<file path="src/rtl/parking_timer_bank.sv">
// Bank of independent parking-slot stay timers with a fractional prescaler,
// per-slot exit capture held for billing, and a sticky overflow flag.
module parking_timer_bank #(
  parameter int unsigned N_SLOTS   = 4,
  parameter int unsigned TIME_W    = 12,
  parameter int unsigned PRE_W     = 13,
  parameter int unsigned PRE_STEP  = 30,
  parameter int unsigned PRE_LIMIT = 60,
  parameter int unsigned MAX_TIME  = 24,
  parameter int unsigned WRAP_MODE = 1
) (
  input  logic                        clk,
  input  logic                        rst,
  input  logic [N_SLOTS-1:0]          start,
  input  logic [N_SLOTS-1:0]          clear,
  output logic [N_SLOTS*TIME_W-1:0]   time_out,
  output logic [N_SLOTS*TIME_W-1:0]   cap_time,
  output logic [N_SLOTS-1:0]          cap_valid,
  output logic [N_SLOTS-1:0]          exit_pulse,
  output logic [N_SLOTS-1:0]          ovf
);

  localparam int unsigned SUM_W = PRE_W + 1;

  typedef enum logic [1:0] {
    S_IDLE = 2'd0,
    S_RUN  = 2'd1,
    S_HOLD = 2'd2
  } state_t;

  state_t              state_q [N_SLOTS];
  state_t              state_d [N_SLOTS];
  logic [PRE_W-1:0]    pre_q   [N_SLOTS];
  logic [PRE_W-1:0]    pre_d   [N_SLOTS];
  logic [TIME_W-1:0]   time_q  [N_SLOTS];
  logic [TIME_W-1:0]   time_d  [N_SLOTS];
  logic [TIME_W-1:0]   cap_q   [N_SLOTS];
  logic [TIME_W-1:0]   cap_d   [N_SLOTS];
  logic [SUM_W-1:0]    sum     [N_SLOTS];
  logic [N_SLOTS-1:0]  tick;
  logic [N_SLOTS-1:0]  capv_q, capv_d;
  logic [N_SLOTS-1:0]  exit_q, exit_d;
  logic [N_SLOTS-1:0]  ovf_q,  ovf_d;

  // State and datapath registers
  always_ff @(posedge clk or posedge rst) begin
    if (rst) begin
      for (int i = 0; i < int'(N_SLOTS); i++) begin
        state_q[i] <= S_IDLE;
        pre_q[i]   <= '0;
        time_q[i]  <= '0;
        cap_q[i]   <= '0;
      end
      capv_q <= '0;
      exit_q <= '0;
      ovf_q  <= '0;
    end else begin
      for (int i = 0; i < int'(N_SLOTS); i++) begin
        state_q[i] <= state_d[i];
        pre_q[i]   <= pre_d[i];
        time_q[i]  <= time_d[i];
        cap_q[i]   <= cap_d[i];
      end
      capv_q <= capv_d;
      exit_q <= exit_d;
      ovf_q  <= ovf_d;
    end
  end

  // Next-state logic
  always_comb begin
    for (int i = 0; i < int'(N_SLOTS); i++) begin
      state_d[i] = state_q[i];
      case (state_q[i])
        S_IDLE:  if (start[i])  state_d[i] = S_RUN;
        S_RUN:   if (!start[i]) state_d[i] = S_HOLD;
        S_HOLD:  if (clear[i])  state_d[i] = S_IDLE;
        default: state_d[i] = S_IDLE;
      endcase
    end
  end

  // Prescaler sum is one bit wider so the carry past PRE_LIMIT is never lost
  always_comb begin
    for (int i = 0; i < int'(N_SLOTS); i++) begin
      sum[i]  = {1'b0, pre_q[i]} + SUM_W'(PRE_STEP);
      tick[i] = (sum[i] >= SUM_W'(PRE_LIMIT));
    end
  end

  // Datapath next values; capture on exit overrides a same-edge clear
  always_comb begin
    capv_d = capv_q;
    exit_d = '0;
    ovf_d  = ovf_q;
    for (int i = 0; i < int'(N_SLOTS); i++) begin
      pre_d[i]  = pre_q[i];
      time_d[i] = time_q[i];
      cap_d[i]  = cap_q[i];
      if (clear[i]) begin
        capv_d[i] = 1'b0;
        cap_d[i]  = '0;
        ovf_d[i]  = 1'b0;
      end
      case (state_q[i])
        S_RUN: begin
          if (start[i]) begin
            pre_d[i] = tick[i] ? PRE_W'(sum[i] - SUM_W'(PRE_LIMIT)) : PRE_W'(sum[i]);
            if (tick[i]) begin
              if (time_q[i] < TIME_W'(MAX_TIME)) begin
                time_d[i] = time_q[i] + TIME_W'(1);
              end else begin
                ovf_d[i] = 1'b1;
                if (WRAP_MODE != 0) time_d[i] = '0;
              end
            end
          end else begin
            cap_d[i]  = time_q[i];
            capv_d[i] = 1'b1;
            exit_d[i] = 1'b1;
            time_d[i] = '0;
            pre_d[i]  = '0;
          end
        end
        default: begin
          pre_d[i]  = '0;
          time_d[i] = '0;
        end
      endcase
    end
  end

  always_comb begin
    for (int i = 0; i < int'(N_SLOTS); i++) begin
      time_out[i*TIME_W +: TIME_W] = time_q[i];
      cap_time[i*TIME_W +: TIME_W] = cap_q[i];
    end
  end

  assign cap_valid  = capv_q;
  assign exit_pulse = exit_q;
  assign ovf        = ovf_q;

endmodule

</file>
<file path="config.mk">
export PLATFORM = ihp-sg13g2
export DESIGN_NAME = parking_timer_bank
export DESIGN_NICKNAME = d
export VERILOG_FILES = /design/src/rtl/parking_timer_bank.sv
export SDC_FILE = /design/constraint.sdc
export NUM_CORES = 1
export LEC_CHECK = 0
export BUFFER_PORTS_ARGS = -buffer_cell sg13g2_buf_2
export CORE_UTILIZATION = 50
export CTS_CLUSTER_SIZE = 4
export DETAILED_ROUTE_END_ITERATION = 6
export PLACE_DENSITY = 0.89
export SETUP_SLACK_MARGIN = 0.2
export SYNTH_ARGS = -nofsm -noshare
export SYNTH_HDL_FRONTEND = slang
export SYNTH_SLANG_ARGS = --single-unit
</file>
<file path="constraint.sdc">
create_clock -name clk -period 2.8 [get_ports clk]
set_input_delay 0.14 -clock clk [delete_from_list [all_inputs] [get_ports clk]]
set_output_delay 0.14 -clock clk [all_outputs]
set_load 0.02 [all_outputs]
</file>
; Word level (Yosys, flattened, before mapping)
; Index checks and enable logic that the tools add are counted.
[totals]
out_inout_bits = 108
elab_cells = 167
ff_bits = 168
in_bits = 10
[op_classes]
n_lt_le_gt_ge = 8
reduce_logical = 8
muxes = 96
add_sub_neg = 12
eq_ne = 24
[ops]
columns = op, count
row1 = 12-bit 2-to-1 mux, 28
row2 = 13-bit 2-to-1 mux, 12
row3 = 13-bit by 5-bit adder with 14-bit output (second input constant), 4
row4 = 14-bit by 6-bit greater-or-equal comparator with 1-bit output (second input constant), 4
row5 = 13-bit by 6-bit subtractor with 13-bit output (second input constant), 4
row6 = 12-bit by 1-bit adder with 12-bit output (second input constant), 4
row7 = 12-bit by 5-bit less-than comparator with 1-bit output (second input constant), 4
row8 = 1-bit 2-to-1 mux, 40
row9 = 2-bit 2-to-1 mux, 12
row10 = 2-bit != test (second input constant), 12
row11 = 2-bit case mux with 3 select lines, 4
row12 = 3-bit != test (second input constant), 4
row13 = 3-bit AND reduction, 4
row14 = 2-bit by 1-bit equality test with 1-bit output (second input constant), 4
row15 = 2-bit equality test (second input constant), 4
row16 = 2-bit logical NOT, 4

; Logic depth before layout (Yosys ltp)
; Gate-level depths: netlist of run 1.
[depth]
word_depth = 5
depth_mapped = 6
depth_no_buf = 4

; Least setup slack after synthesis of run 1
; Ideal clock, no wire load.
[synth_timing]
kind = reg2reg
start = reg pre_q[22] (netlist bit)
end = reg pre_q[17] (netlist bit)
path_buffers = 1
required_ns = 2.682
arrival_time_ns = 0.991
slack_ns = 1.691
setup_ns = 0.118
synth_period_minus_slack_ns = 1.109
stages_incl_launch_ff = 6
path_cell_list = dfrbpq_1 nor4_2 and4_1 buf_8 mux2_2 mux2_1
[synth_rtl]
columns = element, line_no
row1 = "start, declared", 33  ; logic [PRE_W-1:0] pre_q [N_SLOTS];
row2 = "start signal, assigned by index", 60  ; pre_q[i] <= pre_d[i];

; Worst setup path after layout of run 1
[layout_timing]
start = reg pre_q[22] (netlist bit)
end = reg ovf_q[2] (netlist: ovf[2])
[layout_between]
elab_chain_len = 5
[layout_rtl]
columns = element, line_no
row1 = 13-bit by 5-bit adder with 14-bit output, 86  ; sum[i] = {1'b0, pre_q[i]} + SUM_W'(PRE_STEP);
row2 = 14-bit by 6-bit greater-or-equal comparator with 1-bit output, 87  ; tick[i] = (sum[i] >= SUM_W'(PRE_LIMIT));
row3 = 1-bit 2-to-1 mux, 109  ; if (tick[i]) begin
row4 = 1-bit 2-to-1 mux, 107  ; if (start[i]) begin
row5 = 1-bit 2-to-1 mux, 105  ; case (state_q[i])
row6 = net ovf_d[2], 43  ; logic [N_SLOTS-1:0] ovf_q, ovf_d;
row7 = "end signal, assigned", 66  ; ovf_q <= ovf_d;
row8 = "end, declared", 43
; The timed path passes the listed nets, and every way through them passes these cells.
; A chain may end at the register's enable or synchronous reset.

==> results of run 1 <==
-- state kept, by name, summed over array words and instances, names as in the netlist --
signal      count
exit_pulse      4
state_q         8
ovf             4
cap_time       48
pre_q          48
cap_valid       4
time_out       20
-- cell type report --
| type | instances | area (µm²) | area share (%) |
|---|---|---|---|
| Clock buffer | 49 | 1500 | 10.9 |
| Tie cell | 28 | 203 | 1.47 |
| Inverter | 22 | 122 | 0.881 |
| Multi-Input combinational cell | 420 | 4160 | 30.1 |
| Timing Repair Buffer | 126 | 1110 | 8.07 |
| Sequential cell | 136 | 6660 | 48.3 |
| Clock inverter | 8 | 43.5 | 0.315 |
-- path summary, 6_finish.rpt --
check / slack (ns) / start / to
worst min-delay path: 0.03 / rst / cap_time[7]
worst max-delay path: 1.43 / pre_q[22] / ovf[2]
max in group asynchronous: 1.91 / rst / pre_q[31]
worst max register to register: 1.43 / pre_q[22] / ovf[2]
min in group clk: 0.08 / clear[1] / cap_time[17]
worst min register to register: 0.27 / cap_time[10] / cap_time[10]
-- kinds of logic after synthesis --
family | synth area share [%]
compound gates | 8.78
flops | 57.3
buf+inv | 6.81
simple gates | 22.2
mux | 2.72
other cells | 0.0625
xor+xnor | 2.12
-- Yosys cell counts --
library cell,n
sg13g2_a21o_1,4
sg13g2_a21oi_1,43
sg13g2_a22oi_1,4
sg13g2_and2_1,41
sg13g2_and3_1,5
sg13g2_and4_1,6
sg13g2_buf_1,59
sg13g2_buf_2,6
sg13g2_buf_8,8
sg13g2_dfrbpq_1,136
sg13g2_inv_1,22
sg13g2_mux2_1,13
sg13g2_mux2_2,4
sg13g2_nand2_1,54
sg13g2_nand2b_1,34
sg13g2_nand3_1,20
sg13g2_nand3b_1,1
sg13g2_nand4_1,11
sg13g2_nor2_1,40
sg13g2_nor2b_1,11
sg13g2_nor3_1,14
sg13g2_nor3_2,6
sg13g2_nor4_1,5
sg13g2_nor4_2,4
sg13g2_o21ai_1,59
sg13g2_or2_1,10
sg13g2_or2_2,2
sg13g2_or3_1,3
sg13g2_or4_1,9
sg13g2_tielo,1
sg13g2_xnor2_1,13
sg13g2_xor2_1,4
-- stage by stage --
stage / instances / util (%) / hold WS, ns / power [W]
floorplan: 679 / - / 0.248 / 0.00314
global placement: 728 / 54.4 / 0.264 / 0.00315
detailed placement: 728 / 54.4 / 0.264 / 0.00316
CTS: 789 / 61.5 / 0.0145 / 0.00557
global route: 789 / 61.5 / 0.0153 / 0.00571
finish: 789 / 61.5 / 0.0284 / 0.00555
-- repair_timing --
| action | in CTS | in global routing |
|---|---|---|
| hold endpoints to repair | 8 | 0 |
| hold buffers | 4 | 0 |
| setup endpoints to repair | 0 | 0 |
| gates resized for setup | 0 | 0 |
-- metal layers --
metal / vias up / GRT usage, % / share of wire [%]
Metal5: - / 0 / 0
Metal4: 0 / 0.0628 / 1.4
Metal3: 73 / 11.9 / 46
Metal2: 2158 / 18.8 / 53
Metal1: 2511 / - / -
-- critical path, delay by kind of cell (launching register included) --
kind | cells | cell delay, ns
and+or+nand+nor | 3 | 0.91
AOI/OAI and AO/OA | 1 | 0.10
DFF | 1 | 0.23
-- layout by cell type, fill, tap and decap left out, types with 5 or more instances in the layout --
| master | synthesis | final |
|---|---|---|
| sg13g2_nor2_1 | 40 | 40 |
| sg13g2_nor3_1 | 14 | 14 |
| sg13g2_nor3_2 | 6 | 6 |
| sg13g2_and4_1 | 6 | 6 |
| sg13g2_nand2b_1 | 34 | 34 |
| sg13g2_xnor2_1 | 13 | 13 |
| sg13g2_nor4_1 | 5 | 5 |
| sg13g2_buf_8 | 8 | 33 |
| sg13g2_buf_1 | 59 | 32 |
| sg13g2_or2_1 | 10 | 10 |
| sg13g2_nand4_1 | 11 | 11 |
| sg13g2_nand2_1 | 54 | 54 |
| sg13g2_dfrbpq_1 | 136 | 136 |
| sg13g2_inv_1 | 22 | 29 |
| sg13g2_a21oi_1 | 43 | 43 |
| sg13g2_nand3_1 | 20 | 20 |
| sg13g2_or4_1 | 9 | 9 |
| sg13g2_mux2_1 | 13 | 13 |
| sg13g2_tielo | 1 | 28 |
| sg13g2_buf_2 | 6 | 90 |
| sg13g2_and2_1 | 41 | 41 |
| sg13g2_nor2b_1 | 11 | 11 |
| sg13g2_o21ai_1 | 59 | 59 |
| sg13g2_and3_1 | 5 | 5 |
| sg13g2_buf_16 | 0 | 16 |
-- where the power goes --
part           internal [W]  switching (W)
clock               0.00170       0.000699
sequential          0.00272      0.0000502
combinational      0.000166       0.000215
==> implementation parameters, run 1 <==
Parameter                              Value

Logic synthesis
  Sequential cell area fraction in the yosys report ... 57.3%
  Syn_area_per_cell ... 17.8 µm²
  Number of synthesized register bits ... 136
  Synth top area share ... 57.3%
  Dominant cells by area after synthesis ... sg13g2_dfrbpq_1, sg13g2_o21ai_1, sg13g2_buf_1, sg13g2_nand2_1, sg13g2_a21oi_1
  Cell area after synthesis ... 11600 µm²
  Gate count after technology mapping ... 652
  Number of distinct library cells after synthesis ... 32
  Synth warn ... 1
  Leading area contributor after synthesis ... sg13g2_dfrbpq_1

Setup path
  CP endpoint kind ... flip-flop
  Library cell contributing the largest single delay on the critical path ... sg13g2_nand4_1
  Maximum fanout count along the critical path ... 8
  Cells along the critical path ... nor4_2 > nand4_1 > nand2_1 > o21ai_1
  Endpoint required time on the critical path ... 3.04 ns
  Number of cell instances on the worst register-to-register path ... 4
  Stage delay of the slowest cell on the critical path ... 0.47 ns
  Type of element launching the critical path ... flip-flop
  Path type of the worst setup path ... flip-flop to flip-flop
  Critical path data arrival time ... 1.61 ns

Clock tree
  Number of clock buffers inserted by TritonCTS ... 49
  Skew-Pair Late Insertion Delay ... 0.37 ns
  Buffer levels on the longest clock path ... 3
  Clock transition at the registers of the reported paths ... 0.03 ns
  CTS tree ... built
  Root buf cell ... sg13g2_buf_8
  Number of sinks on the clock net ... 136
  Post-CTS Setup Repair Bufs ... 0
  CTS H-tree depth ... 5

Place
  Total cell area at the placement stage ... 12200 µm²
  Final GP Congestion ... 0.557
  Count of buffers inserted at the top-level ports ... 89
  Post-placement setup slack ... 1.46 ns
  Post-DP HPWL ... 14.2 mm

Status
  Result of the run ... finished, violations left
  Violations in the final reports ... fanout limit

Detailed routing
  DR WL Metal4 ... 272 µm
  Post-detailed-route DRC marker count ... 0
  Detail-routed net length per standard cell ... 24.8 µm
  Average via count per standard cell ... 6.01
  Antenna Violating Nets Remaining ... 0
  Final wirelength ... 19.6 mm
  Pre-Repair DR Iteration Count ... 4
  Routed wire length on Metal3 ... 8.95 mm
  DR vias ... 4742
  Number of violations reported at the end of detailed-routing iteration 0 ... 269
  Wl on Metal2 ... 10.3 mm

Timing
  Number of max-slew violations in the final report ... 0
  Final total negative setup slack ... 0 ns
  Worst Max-Slew Pin Slew ... 0.481 ns
  Peak Freq ... 729 MHz
  Setup ws final ... 1.43 ns
  Post-layout min period ... 1.37 ns
  Unrepaired setup endpoints after global routing ... no
  Count of final setup violators ... 0
  Headroom to the max-slew limit ... 80.8%
  Hold Vio Cnt, Final ... 0
  Number of max-fanout violations in the final report ... 1
  Setup Skew ... 0.00984 ns
  Fin crit share ... 49.0%

Global route
  Antenna violations before repair ... 0
  Largest net degree at the start of global routing ... 17
  Overall Global Routing Usage ... 7.51%
  First-pass GRT wire length ... 31.4 mm
  Number of global-route vias before repair ... 4825
  Overflow after GRT ... 0

Floorplanning
  Vert. Die Dim ... 187 µm
  Site row count ... 39
  Die Outline Area ... 35100 µm²
  Initial standard-cell utilization of the core ... 51.8%
  Well-Tap Cells ... 0
  Area of the placeable core ... 22400 µm²
  Boundary pin count ... 118
  Die Wd ... 187 µm

Hold path
  Worst min path class ... input port to asynchronous set/reset pin

Final layout
  Area growth syn-to-layout ... 18.8%
  Fraction of layout instances using a drive strength above 1 ... 19.8%
  Total number of nets in the final design ... 793
  Area of all placed cells without fillers ... 13800 µm²
  Number of filler instances in the final layout ... 1078
  Total inserted antenna cells ... 0

Power
  Static leakage ... 645 nW
  Maximum ir drop on the vdd rail ... 10600 µV
  Power density over the cells ... 402 nW/µm²

Run
  Maximum capacitance violations ... 0
Power figures use the tool's default switching activity.
==> run 2, diff against run 1 <==
- clock period: 2.8 -> 1.2 ns (I/O delays scaled with it)
==> implementation parameters, run 2 (synthesis gave the netlist of run 1 again) <==
Parameter                              Value

Floorplanning
  Well-Tap Cells ... 0 (unchanged)
  Site row count ... 39 (unchanged)
  Initial standard-cell utilization of the core ... 51.8% (unchanged)
  Vert. Die Dim ... 187 µm (unchanged)
  Die Wd ... 187 µm (unchanged)
  Boundary pin count ... 118 (unchanged)
  Area of the placeable core ... 22400 µm² (unchanged)
  Die Outline Area ... 35100 µm² (unchanged)

Place
  Total instance count after detailed placement ... 751 (+3.2%)
  Final GP Congestion ... 0.533 (-4.3%)
  Count of buffers inserted at the top-level ports ... 89 (unchanged)
  Post-DP HPWL ... 14.9 mm (+5.0%)

Setup path
  Start of the worst register-to-register path ... pre_q[24]
  Type of element launching the critical path ... flip-flop
  Critical path's top delay family ... simple AND/OR/NAND/NOR gates
  Path type of the worst setup path ... flip-flop to flip-flop
  CP endpoint kind ... flip-flop
  Cells along the critical path ... nor4_2 > and4_2 > mux2_2 > mux2_1
  Maximum fanout count along the critical path ... 3 (-5)
  Logic depth of the worst path, buffers included ... 4 (unchanged)
  Number of cell instances on the worst register-to-register path ... 4 (unchanged)
  Endpoint required time on the critical path ... 1.44 ns (-1.60 ns)
  Stage delay of the slowest cell on the critical path ... 0.24 ns (-0.23 ns)
  Combined buffer and inverter count along the critical path ... 0 (unchanged)
  Critical path origin ... pre_q[24]
  Library cell contributing the largest single delay on the critical path ... sg13g2_and4_2
  Critical path data arrival time ... 1.32 ns (-0.29 ns)

Clock tree
  CTS tree ... built
  CTS H-tree depth ... 5 (unchanged)
  Number of sinks on the clock net ... 136 (unchanged)
  Clock transition at the registers of the reported paths ... 0.03 ns (about the same)
  Skew-Pair Late Insertion Delay ... 0.37 ns (about the same)
  Buffer levels on the longest clock path ... 3 (unchanged)
  Root buf cell ... sg13g2_buf_8
  Number of clock buffers inserted by TritonCTS ... 49 (unchanged)

Timing
  Unrepaired setup endpoints after global routing ... yes
  Peak Freq ... 934 MHz (+28%)
  Headroom to the max-slew limit ... 89.7% (+8.9 points)
  Setup Skew ... 0.00612 ns (-0.00373 ns)
  Worst Max-Slew Pin Slew ... 0.259 ns (-0.223 ns)
  Number of max-fanout violations in the final report ... 1 (unchanged)
  Count of final setup violators ... 0 (unchanged)
  Fin crit share ... 89.2% (+40 points)
  Number of max-slew violations in the final report ... 0 (unchanged)
  Final total negative setup slack ... 0 ns (unchanged)
  Post-layout min period ... 1.07 ns (-0.301 ns)
  Hold Vio Cnt, Final ... 0 (unchanged)

Final layout
  Non-filler cells, final ... 890 (+13%)
  Most frequent standard cell in the layout excluding fill and tap cells ... sg13g2_buf_2
  Number of filler instances in the final layout ... 951 (-12%)
  Seq. cell area ... 6730 µm² (+0.98%)
  Area growth syn-to-layout ... 28.5%
  Multi-input gate area in the final layout ... 4280 µm² (+3.0%)
  Fraction of layout instances using a drive strength above 1 ... 27.8% (+8.0 points)
  Total number of nets in the final design ... 893 (+13%)
  Total inserted antenna cells ... 0 (unchanged)
  Leading cell types in the layout, fill and taps excluded ... sg13g2_buf_2, sg13g2_buf_1, sg13g2_dfrbpq_1

Global route
  Number of global-route vias before repair ... 5234 (+8.5%)
  Largest net degree at the start of global routing ... 17 (unchanged)
  Overall Global Routing Usage ... 8.41% (+0.90 points)
  Overflow after GRT ... 0 (unchanged)
  First-pass GRT wire length ... 35.3 mm (+12%)
  Antenna violations before repair ... 0 (unchanged)

Detailed routing
  Number of violations reported at the end of detailed-routing iteration 0 ... 337 (+25%)
  Post-detailed-route DRC marker count ... 0 (unchanged)
  Average via count per standard cell ... 6.11 (+1.7%)
  DR vias ... 5438 (+15%)
  Detail-routed net length per standard cell ... 26.3 µm (+6.2%)
  Pre-Repair DR Iteration Count ... 5 (+1)
  Final wirelength ... 23.4 mm (+20%)
  Antenna Violating Nets Remaining ... 0 (unchanged)

Power
  Power density over the cells ... 892 nW/µm² (+120%)
  Static leakage ... 605 nW (-6.3%)
  Maximum ir drop on the vdd rail ... 15700 µV (+49%)
  Tot Pwr ... 0.0133 W (+140%)

Status
  Result of the run ... finished, violations left
  Violations in the final reports ... fanout limit

Hold path
  Worst min path class ... input port to asynchronous set/reset pin

Run
  Maximum capacitance violations ... 0 (unchanged)
run 2: cell types whose count changed in the layout (fill, tap and decap cells not counted), sizes merged:
cell         previous run  this run
buf                   171       268
dlygate4sd3             4         8
run 2: path summary, 6_finish.rpt:
check | end | slack (ns)
max | pre_q[17] | 0.13
min | pre_q[46] | 0.03
max reg2reg | pre_q[17] | 0.13
min reg2reg | cap_time[17] | 0.27
max in group asynchronous | cap_time[13] | 0.64
min in group clk | exit_pulse[3] | 0.24
run 2: per-stage QoR:
step | cell area (µm²) | util, % | setup WS [ns] | hold WS (ns)
3_5_place_dp | 12500 | 55.5 | 0.0744 | 0.227
3_3_place_gp | 12400 | 55.5 | 0.141 | 0.227
5_1_grt | 14900 | 66.6 | 0.0692 | 0.0266
2_1_floorplan | 11900 | - | 0.143 | 0.168
6_report | 14900 | 66.6 | 0.130 | 0.0313
4_1_cts | 14400 | 64.3 | 0.140 | 0.0227
run 2: cell type report:
cell class	count	area share (%)
Timing Repair Buffer	226	13.7
Clock buffer	50	10.1
Tie cell	28	1.36
Inverter	22	0.838
Sequential cell	136	45.0
Clock inverter	8	0.292
Multi-Input combinational cell	420	28.7
run 2: worst min-delay path: cells and delay by family:
family / cells / cell delay (ns)
buffers and inverters: 3 / 0.23
run 2: per-layer routing:
| layer | wire length, µm | track usage, % | part of all wire, % |
|---|---|---|---|
| Metal5 | 0 | 0 | 0 |
| Metal4 | 842 | 0.151 | 3.6 |
| Metal2 | 13300 | 22.9 | 57 |
| Metal3 | 9270 | 11.9 | 40 |
run 2: report_power, final:
| group | internal [W] | switching (W) |
|---|---|---|
| Clock | 0.00397 | 0.00165 |
| Combinational | 0.000583 | 0.000630 |
| Sequential | 0.00637 | 0.000111 |
run 2: what timing repair did:
item                                    in CTS  in global routing
resized for setup                           38                 41
hold buffers                                 7                  1
pin swaps                                   24                 41
setup buffers                               29                 44
hold endpoints to repair                    41                  7
endpoints found under the setup margin      58                 83
